==> src/rtl/pipeline_hazard_ctrl.sv <==
// pipeline_hazard_ctrl: PC / pipeline-register sequencing for load-use stalls,
//   branch squashes, multi-cycle EX holds and HALT drain.
// Latency: event outputs are combinational (Mealy) in RUN; holds/drain are state driven.
// Backpressure: the pipeline is frozen by deasserting pc_en / if_id_en / id_ex_en.
//
// Ports:
//   clk, rst            clock, asynchronous active-high reset
//   id_rs/id_rt/id_uses_rt   source operands of the instruction in ID
//   ex_rd/ex_memread     destination and load flag of the instruction in EX
//   ex_branch_taken      taken branch resolved in EX
//   ex_mc_start          one-cycle pulse, multi-cycle op entered EX
//   ex_halt              HALT in EX
//   pc_en, if_id_en, if_id_flush, id_ex_en, id_ex_flush, ex_mem_bubble  pipeline controls
//   halted               pipeline drained after HALT (sticky until rst)
//   stall_count          stall cycle counter
//
// Optional feature: define HAZARD_PERF_CNT_EN to build the saturating stall
// counter; otherwise stall_count is tied to zero.

module pipeline_hazard_ctrl #(
    parameter int MC_LATENCY = 4,
    parameter int CNT_W      = 16
) (
    input  logic             clk,
    input  logic             rst,
    input  logic [2:0]       id_rs,
    input  logic [2:0]       id_rt,
    input  logic             id_uses_rt,
    input  logic [2:0]       ex_rd,
    input  logic             ex_memread,
    input  logic             ex_branch_taken,
    input  logic             ex_mc_start,
    input  logic             ex_halt,
    output logic             pc_en,
    output logic             if_id_en,
    output logic             if_id_flush,
    output logic             id_ex_en,
    output logic             id_ex_flush,
    output logic             ex_mem_bubble,
    output logic             halted,
    output logic [CNT_W-1:0] stall_count
);

    // The shared countdown must hold MC_LATENCY-2 and the drain preload of 1.
    localparam int CW = (MC_LATENCY < 2) ? 1 : $clog2(MC_LATENCY);

    typedef enum logic [1:0] {
        RUN     = 2'd0,
        MC_BUSY = 2'd1,
        DRAIN   = 2'd2,
        HALTED  = 2'd3
    } state_t;

    state_t        state;
    logic [CW-1:0] cnt;

    logic load_use_hit;
    logic ev_halt;
    logic ev_branch;
    logic ev_mc;
    logic ev_lu;

    // r0 is compared like any other register.
    assign load_use_hit = ex_memread &&
                          ((ex_rd == id_rs) || (id_uses_rt && (ex_rd == id_rt)));

    // Priority-encoded RUN events; rst suppresses them so outputs go idle at once.
    always_comb begin
        ev_halt   = 1'b0;
        ev_branch = 1'b0;
        ev_mc     = 1'b0;
        ev_lu     = 1'b0;
        if (!rst && (state == RUN)) begin
            if (ex_halt)
                ev_halt = 1'b1;
            else if (ex_branch_taken)
                ev_branch = 1'b1;
            else if (ex_mc_start)
                ev_mc = 1'b1;
            else if (load_use_hit)
                ev_lu = 1'b1;
        end
    end

    always_comb begin
        pc_en         = 1'b1;
        if_id_en      = 1'b1;
        if_id_flush   = 1'b0;
        id_ex_en      = 1'b1;
        id_ex_flush   = 1'b0;
        ex_mem_bubble = 1'b0;
        halted        = 1'b0;
        if (!rst) begin
            unique case (state)
                RUN: begin
                    if (ev_halt) begin
                        pc_en       = 1'b0;
                        if_id_flush = 1'b1;
                        id_ex_flush = 1'b1;
                    end else if (ev_branch) begin
                        // PC still updates so the branch target loads.
                        if_id_flush = 1'b1;
                        id_ex_flush = 1'b1;
                    end else if (ev_mc) begin
                        pc_en         = 1'b0;
                        if_id_en      = 1'b0;
                        id_ex_en      = 1'b0;
                        ex_mem_bubble = 1'b1;
                    end else if (ev_lu) begin
                        pc_en       = 1'b0;
                        if_id_en    = 1'b0;
                        id_ex_flush = 1'b1;
                    end
                end
                MC_BUSY: begin
                    pc_en         = 1'b0;
                    if_id_en      = 1'b0;
                    id_ex_en      = 1'b0;
                    ex_mem_bubble = 1'b1;
                end
                DRAIN: begin
                    pc_en       = 1'b0;
                    if_id_en    = 1'b0;
                    id_ex_flush = 1'b1;
                end
                HALTED: begin
                    pc_en       = 1'b0;
                    if_id_en    = 1'b0;
                    id_ex_flush = 1'b1;
                    halted      = 1'b1;
                end
                default: ;
            endcase
        end
    end

    // cnt counts remaining MC_BUSY cycles or remaining DRAIN cycles (minus one).
    always_ff @(posedge clk or posedge rst) begin
        if (rst) begin
            state <= RUN;
            cnt   <= '0;
        end else begin
            unique case (state)
                RUN: begin
                    if (ev_halt) begin
                        state <= DRAIN;
                        cnt   <= CW'(1);
                    end else if (ev_mc && (MC_LATENCY > 1)) begin
                        // The start cycle is the first hold cycle.
                        state <= MC_BUSY;
                        cnt   <= CW'(MC_LATENCY - 2);
                    end
                end
                MC_BUSY: begin
                    if (cnt == '0)
                        state <= RUN;
                    else
                        cnt <= cnt - 1'b1;
                end
                DRAIN: begin
                    if (cnt == '0)
                        state <= HALTED;
                    else
                        cnt <= cnt - 1'b1;
                end
                HALTED: state <= HALTED;
                default: state <= RUN;
            endcase
        end
    end

`ifdef HAZARD_PERF_CNT_EN
    logic [CNT_W-1:0] stall_q;

    // Saturating; the parked HALTED state is not a stall.
    always_ff @(posedge clk or posedge rst) begin
        if (rst)
            stall_q <= '0;
        else if (!pc_en && (state != HALTED) && (stall_q != {CNT_W{1'b1}}))
            stall_q <= stall_q + 1'b1;
    end

    assign stall_count = stall_q;
`else
    assign stall_count = '0;
`endif

endmodule

==> config.mk <==
export PLATFORM = asap7
export DESIGN_NAME = pipeline_hazard_ctrl
export DESIGN_NICKNAME = d
export VERILOG_FILES = /design/src/rtl/pipeline_hazard_ctrl.sv
export SDC_FILE = /design/constraint.sdc
export NUM_CORES = 1
export LEC_CHECK = 0
export ABC_CLOCK_PERIOD_IN_PS = 289
export BUFFER_PORTS_ARGS = -buffer_cell BUFx4_ASAP7_75t_R
export CORE_MARGIN = 1
export CORE_UTILIZATION = 44
export CORNER = TC
export DETAILED_ROUTE_END_ITERATION = 10
export PLACE_DENSITY_LB_ADDON = 0.05
export SLEW_MARGIN = 10
export SYNTH_ARGS = -nofsm -noshare
export SYNTH_HDL_FRONTEND = slang
export SYNTH_SLANG_ARGS = --single-unit
==> constraint.sdc <==
# times in ps, capacitances in fF
create_clock -name clk -period 289 [get_ports clk]
set_clock_uncertainty 10 [all_clocks]
set_input_delay 43.35 -clock clk [delete_from_list [all_inputs] [get_ports clk]]
set_output_delay 43.35 -clock clk [all_outputs]
set_load 2 [all_outputs]
==> impl_metrics.tcl, run 1 <==
set metrics [dict create \
    violations "setup timing" \
    synth_area_leaders "DFFASRHQNx1, BUFx2, XOR2x2" \
    tritoncts "done" \
    io_buffers 22 \
    dr_wl_m3_um 65 \
    hold_viol 0 \
    fillers 114 \
    grt_pass1_vias 691 \
    end_kind "output pin" \
    hold-worst-slack_ps 26.1 \
    relSlewSlack_pct 79.9 \
    period_share_pct 101 \
    status "complete, but fails checks" \
    vias 663 \
    dp_hpwl_um 145 \
    syn-instance-count 78 \
    worstPathArrival_ps 239 \
    grt_pass1_wl_um 271 \
    regArea_um2 1.52 \
    timing_worst_slew_pin_value_ps 64.3 \
    grt_start_max_net_pins 10 \
    finalSetupViolCount 2 \
    drc_errors 0 \
    cts.sinks 4 \
    via_per_inst 4.88 \
    drt-m2-wl_um 57 \
    gp_congestion 0.485 \
    hold_path.class "in -> async" \
    final_common_cell "BUFx4" \
    power.leakage_uw 0.00963 \
    layout_min_cycle_time_ps 292 \
    cts_setup_buffers 0 \
    htreeDepth 1 \
    path_clk_slew_ps 10 \
    cts-root-buf "BUFx2" \
    numCtsBuffers 3 \
    vdd.ir_drop.worst_mv 4.20 \
    setup_ws_ps -2.88 \
    wl_per_cell_um 1.18 \
    netlist.area_leader.share_pct 18.2 \
    final_cells 136 \
    dp.cells 133 \
    worstSetupStartpointType "flip-flop" \
    gr-total-overflow 0 \
    drv_cap 0 \
    utilization_pct 64.6 \
    required_ps 236 \
    synth-seq-cells 4 \
    yosysUniqueCellTypes 27 \
    yosysWarningCount 1 \
    crit_start "state[0]" \
    drive_above_1_share_pct 47.2 \
    r2r_cells 5 \
    nets 124 \
    p_per_area_mw_per_mm2 8540 \
    dr_wl_m4_um 29 \
    avgSynthCellArea_um2 0.107 \
    syn_area_um2 8.31 \
    track_usage_pct 5.24 \
    dieArea_um2 40.3 \
    drtAntennaViolNets 0 \
    synth.yosys.seq_area_share_pct 18.2 \
    holdBufCountCts 0 \
    fmax_ghz 3.43 \
    r2r_start "state[0]" \
    io_pins 39 \
    die_h_um 6.35 \
    worstSkewPairLatency_ps 35 \
    dieWidth_um 6.35 \
    wl_um 161 \
    maxSlewViolCount 0 \
    first_pass_iters 2 \
    clk_path_buf_depth 2 \
    drt_iter0_drc 15 \
    rsz0062_at_grt "true" \
    area_growth_pct 36.0 \
    yosysTopAreaCell "DFFASRHQNx1" \
    diodes 0 \
    synthFlopType "DFFASRHQNx1" \
    multi_input_area_um2 4.64 \
    synthArstFlopShare_pct 100 \
    crit_fanout 3 \
    final_cell_mix "BUFx4, TIELOx1, INVx1" \
    rows 15 \
    start_util_pct 47.5 \
    worstSetupPathType "reg -> out" \
    coreArea_um2 17.5 \
]
==> logic make-up after synthesis <==
| logic type | count (synthesis) | share of synthesized area [%] |
|---|---|---|
| AOI/OAI and AO/OA | 13 | 16.8 |
| adders and majority gates | 1 | 1.58 |
| and+or+nand+nor | 20 | 23.9 |
| other | 2 | 1.05 |
| DFF | 4 | 18.2 |
| buffers and inverters | 31 | 24.9 |
| xor gates and xnor gates | 7 | 13.5 |
==> through the flow <==
stage	setup TNS (ps)	instance area (µm²)	setup WS, ps	power (µW)
final	-4.63	11.3	-2.88	96.5
after global routing	-19.1	11.3	-9.74	100
after CTS	-8.70	11.3	-4.93	96.9
after detailed placement	0	11.0	3.43	79.5
after global placement	0	11.0	4.39	79.0
after floorplan	0	9.10	33.0	69.6
==> cell usage after synthesis, drive strengths merged (2+ instances only) <==
library cell  instances
BUF                  19
INV                  12
XOR2                  6
AND3                  4
AO21                  4
DFFASRHQN             4
OR3                   4
AND2                  3
OA211                 3
OR4                   3
AOI21                 2
NAND2                 2
OA21                  2
OR2                   2
==> metal layers <==
metal | GRT usage, % | part of all wire (%)
M2 | 10.4 | 35
M3 | 8.37 | 40
M4 | 5.26 | 18
M5 | 2.21 | 5.0
M6 | 0 | 0
M7 | 0 | 0
==> final timing paths <==
path / to / slack (ps)
setup / recovery: if_id_en / -3
hold / removal: cnt[1] / 26
setup reg to reg: cnt[0] / 62
hold reg to reg: cnt[1] / 81
max in group asynchronous: state[1] / 222
min in group clk: state[1] / 64
==> flip-flops by register name (all words and copies together), names as in the netlist <==
register / flops
cnt: 2
state: 2
==> where the power goes <==
part	internal (µW)	leakage [µW]	switching, µW
logic	31.7	0.00874	27.1
registers	17.4	0.000683	3.33
clock network	10.4	0.000205	6.51
total	59.5	0.00963	36.9
==> critical path, stage by stage, from the launching register on <==
cell	delay (ps)
DFFASRHQNx1	66
NAND2x2	14
OR5x1	42
AO21x1	25
OA211x2	37
BUFx6f	19
==> what timing repair did <==
action,CTS,global route
endpoints found under the setup margin,3,3
pin swaps,3,1
gates resized for setup,3,0
==> cell type report <==
| class | instances | area share [%] |
|---|---|---|
| tap | 30 | 7.74 |
| sequential | 4 | 13.4 |
| timing repair buffer | 26 | 23.5 |
| inverter | 12 | 4.65 |
| multi-input combinational | 41 | 41.0 |
| tie | 20 | 7.74 |
| clock buffer | 3 | 1.94 |
(Power assumes the default switching activity.)
==> run 2, diff against run 1 <==
--- a/config.mk
+++ b/config.mk
@@ -6,7 +6,7 @@
 export NUM_CORES = 1
 export LEC_CHECK = 0
 export ABC_CLOCK_PERIOD_IN_PS = 289
-export BUFFER_PORTS_ARGS = -buffer_cell BUFx4_ASAP7_75t_R
+export BUFFER_PORTS_ARGS = -buffer_cell BUFx2_ASAP7_75t_R
 export CORE_MARGIN = 1
 export CORE_UTILIZATION = 44
 export CORNER = TC
==> impl_metrics.tcl, run 2 (same netlist as run 1, synthesis figures left out) <==
set metrics [dict create \
    crit_buf_inv 1 \
    finalSetupViolCount 1 \
    grt_pass1_wl_um 254 \
    die_h_um 6.35 \
    ff2ff_setup_slack_ps 61 \
    start_util_pct 47.5 \
    cts.sinks 4 \
    status "complete, but fails checks" \
    dieWidth_um 6.35 \
    cpMaxStageDelayCell "DFFASRHQNx1" \
    end_kind "output pin" \
    cts-root-buf "BUFx2" \
    coreArea_um2 17.5 \
    r2r_cells 5 \
    worst_path_largest_cell_delay_ps 66 \
    rr_endpoint "cnt[0]" \
    drive_above_1_share_pct 46.7 \
    dieArea_um2 40.3 \
    worstSetupPathType "reg -> out" \
    path_clk_slew_ps 10 \
    worstPathArrival_ps 240 \
    fmax_ghz 3.41 \
    track_usage_pct 4.81 \
    setup_ws_ps -4.05 \
    utilization_pct 60.6 \
    maxSlewViolCount 0 \
    path_delay_family "flip-flops" \
    io_buffers 22 \
    hold_viol 0 \
    numCtsBuffers 3 \
    p_per_area_mw_per_mm2 8620 \
    r2r_start "state[0]" \
    wl_per_cell_um 1.13 \
    vias 670 \
    dp_hpwl_um 136 \
    drv_cap 0 \
    tritoncts "done" \
    vdd.ir_drop.worst_mv 3.54 \
    diodes 0 \
    layout_min_cycle_time_ps 293 \
    first_pass_iters 1 \
    gp_congestion 0.488 \
    fillers 110 \
    final_cell_mix "BUFx2, TIELOx1, INVx1" \
    final_cells 135 \
    drc_errors 0 \
    grt_start_max_net_pins 10 \
    crit_fanout 3 \
    relSlewSlack_pct 79.8 \
    rows 15 \
    hold_path.class "in -> async" \
    wl_um 152 \
    crit_chain "NAND2x2 -> OR5x1 -> AO21x1 -> OA211x2 -> BUFx6f" \
    gr-total-overflow 0 \
    grt_pass1_vias 643 \
    nets 123 \
    rsz0062_at_grt "true" \
    required_ps 236 \
    power.leakage_uw 0.00834 \
    period_share_pct 101 \
    violations "setup timing" \
    reg_top3 "cnt x2, state x2" \
    worstSetupStartpointType "flip-flop" \
    htreeDepth 1 \
    final_common_cell "BUFx2" \
    drt_iter0_drc 0 \
    timing_worst_slew_pin_value_ps 64.7 \
    io_pins 39 \
    worstSkewPairLatency_ps 34 \
    area_growth_pct 27.5 \
    drtAntennaViolNets 0 \
    dp.cells 131 \
    via_per_inst 4.96 \
    clk_path_buf_depth 2 \
]
run 2: cell types whose count changed in the layout (fill, tap and decap cells not counted):
cell    delta
BUFx2     +20
BUFx4     -20
BUFx4f     -1
run 2: area by class of cell:
cell class | instances | area, µm² | share of cell area, %
inverter | 12 | 0.525 | 4.95
clock buffer | 3 | 0.219 | 2.06
sequential | 4 | 1.52 | 14.3
timing repair buffer | 25 | 1.95 | 18.4
tap | 30 | 0.875 | 8.25
tie | 20 | 0.875 | 8.25
multi-input combinational | 41 | 4.64 | 43.7
run 2: worst max path at each step:
stage / start / endpoint / slack, ps / cells past startpoint
global placement: ex_halt / if_id_en / 8 / 6
global route: state[0] / if_id_en / -10 / 5
floorplan: state[0] / if_id_en / 33 / 5
detailed placement: ex_halt / if_id_en / 7 / 6
CTS: state[0] / if_id_en / -5 / 5
finish: state[0] / if_id_en / -4 / 5
run 2: repair_timing:
action | in CTS | in global routing
resized for setup | 1 | 2
setup endpoints to repair | 1 | 3
setup buffers | 1 | 0
hold buffers | 0 | 0
pin swaps | 3 | 1
run 2: power breakdown:
part / switching [µW] / leakage [µW] / internal, µW / total (µW)
Combinational: 26.7 / 0.00746 / 27.3 / 54.0
Clock: 6.14 / 0.000205 / 10.4 / 16.6
Sequential: 3.39 / 0.000683 / 17.4 / 20.8
Total: 36.2 / 0.00834 / 55.2 / 91.4
run 2: routing by layer:
layer / part of all wire (%) / wire [µm] / vias to the layer above / global-route usage [%]
M4: 17 / 26 / 12 / 5.26
M1: - / - / 270 / -
M3: 38 / 58 / 56 / 6.72
M7: 0 / 0 / - / 0
M6: 0 / 0 / 0 / 0
M5: 5.9 / 9 / 0 / 2.00
M2: 38 / 57 / 332 / 10.3
run 2: stage by stage:
step	hold slack (ps)	instance area, µm²	setup TNS (ps)	power [µW]	setup WS [ps]
after global placement	60.9	10.2	0	74.1	8.30
after global routing	26.6	10.6	-13.8	95.1	-10.2
after floorplan	49.4	9.10	0	69.6	33.0
after CTS	25.3	10.5	-4.95	90.8	-4.95
final	25.1	10.6	-4.05	91.4	-4.05
after detailed placement	60.7	10.2	0	74.1	6.98
==> run 3, diff against run 2 <==
--- a/config.mk
+++ b/config.mk
@@ -7,8 +7,10 @@
 export LEC_CHECK = 0
 export ABC_CLOCK_PERIOD_IN_PS = 289
 export BUFFER_PORTS_ARGS = -buffer_cell BUFx2_ASAP7_75t_R
+export CELL_PAD_IN_SITES_DETAIL_PLACEMENT = 0
+export CELL_PAD_IN_SITES_GLOBAL_PLACEMENT = 1
 export CORE_MARGIN = 1
-export CORE_UTILIZATION = 44
+export CORE_UTILIZATION = 31
 export CORNER = TC
 export DETAILED_ROUTE_END_ITERATION = 10
 export PLACE_DENSITY_LB_ADDON = 0.05
==> impl_metrics.tcl, run 3 (same netlist as run 1, synthesis figures left out) <==
set metrics [dict create \
    violations "setup timing" \
    hold_viol 0 \
    relSlewSlack_pct 79.4 \
    finalSetupViolCount 1 \
    die_h_um 7.18 \
    cts-root-buf "BUFx2" \
    power_uw 91.8 \
    dieArea_um2 51.5 \
    first_pass_iters 2 \
    final_cells 142 \
    r2r_start "state[0]" \
    clock_power_share_pct 18.2 \
    period_share_pct 101 \
    wl_um 165 \
    drc_errors 0 \
    status "complete, but fails checks" \
    htreeDepth 1 \
    drive_above_1_share_pct 47.2 \
    vias 683 \
    grt_pass1_vias 734 \
    cts.sinks 4 \
    drt_iter0_drc 13 \
    grt_start_max_net_pins 10 \
    drtAntennaViolNets 0 \
    diodes 0 \
    via_per_inst 4.81 \
    fmax_ghz 3.42 \
    worstSetupStartpointType "flip-flop" \
    area_growth_pct 30.7 \
    reg_top3 "cnt x2, state x2" \
    gp_congestion 0.490 \
    worstSetupPathType "reg -> out" \
    fillers 164 \
    drv_cap 0 \
    p_seq_share_pct 22.7 \
    numCtsBuffers 3 \
    internal-power_uw 55.4 \
    nets 124 \
    power.leakage_uw 0.00845 \
    p_per_area_mw_per_mm2 8450 \
    start_util_pct 33.3 \
    regArea_um2 1.52 \
    vdd.ir_drop.worst_mv 3.79 \
    holdBufCountCts 0 \
    drt-m2-wl_um 50 \
    required_ps 236 \
    ff2ff_setup_slack_ps 61 \
    wl_per_cell_um 1.16 \
    worstSkewPairLatency_ps 34 \
    utilization_pct 43.6 \
    dieWidth_um 7.18 \
    setup_ws_ps -3.66 \
    dr_wl_m3_um 62 \
    crit_start "state[0]" \
    timing_worst_slew_pin_value_ps 66.0 \
    end_kind "output pin" \
    maxSlewViolCount 0 \
    p_sw_uw 36.4 \
    hold_path.class "in -> async" \
    dr_wl_m4_um 32 \
    p_comb_share_pct 59.2 \
    rsz0062_at_grt "true" \
    power_switching_share_pct 39.6 \
    worstPathArrival_ps 239 \
    clk_path_buf_depth 2 \
    multi_input_area_um2 4.64 \
    final_common_cell "BUFx2" \
    gr-total-overflow 0 \
    layout_min_cycle_time_ps 293 \
    io_pins 39 \
    path_clk_slew_ps 10 \
    crit_fanout 3 \
    grt_pass1_wl_um 269 \
    final_cell_mix "BUFx2, TIELOx1, INVx1" \
    tritoncts "done" \
    io_buffers 22 \
    rr_endpoint "cnt[0]" \
    r2r_cells 5 \
    dp_hpwl_um 148 \
    dp.cells 138 \
    coreArea_um2 24.9 \
    rows 18 \
    track_usage_pct 4.17 \
]
-- run 3: changes by cell type in the layout (fill, tap and decap cells not counted) --
cell	delta
BUFx3	+1
-- run 3: cell type report --
type / count / area share, %
well taps: 36 / 9.66
inverters: 12 / 4.83
clock buffers: 3 / 2.01
repair buffers: 26 / 18.8
tie cells: 20 / 8.05
flip-flops and latches: 4 / 14.0
multi-input cells: 41 / 42.7
-- run 3: per-layer routing --
| layer | up-vias | track usage (%) | part of all wire [%] |
|---|---|---|---|
| M1 | 272 | - | - |
| M2 | 339 | 6.85 | 30 |
| M3 | 52 | 6.86 | 38 |
| M4 | 20 | 4.43 | 19 |
| M5 | 0 | 2.93 | 12 |
| M6 | 0 | 0 | 0 |
| M7 | - | 0 | 0 |
-- run 3: what timing repair did --
item / 4_1_cts / 5_1_grt
gates resized for setup: 1 / 2
pin swaps: 3 / 1
setup endpoints to repair: 1 / 3
setup buffers: 1 / 0
endpoints found under the hold margin: 0 / 0
-- run 3: power by group through the flow --
stage               logic (µW)  clock network, µW  registers [µW]
floorplan                 50.4                  0            19.3
detailed placement        53.7                  0            21.1
global placement          54.0                  0            21.0
global route              57.1               18.0            21.0
finish                    54.3               16.7            20.8
CTS                       53.9               17.0            20.9
-- run 3: worst max path at each step --
stage	endpoint	slack (ps)
3_3_place_gp	if_id_en	11
6_report	if_id_en	-4
2_1_floorplan	if_id_en	33
3_5_place_dp	if_id_en	9
5_1_grt	if_id_en	-10
4_1_cts	if_id_en	-6
-- run 3: through the flow --
step / TNS (ps) / setup WS (ps) / area, µm² / hold slack, ps
global route: -17.1 / -10.3 / 10.9 / 26.2
finish: -3.66 / -3.66 / 10.9 / 25.6
global placement: 0 / 11.0 / 10.5 / 63.1
CTS: -6.25 / -6.25 / 10.8 / 25.7
floorplan: 0 / 33.0 / 9.10 / 49.4
detailed placement: 0 / 8.95 / 10.5 / 62.0
-- run 3: worst max-delay path: stages, from the launching register on --
cell and delay (ps):
DFFASRHQNx1 66, NAND2x2 14, OR5x1 43, AO21x1 25, OA211x2 37, BUFx6f 19
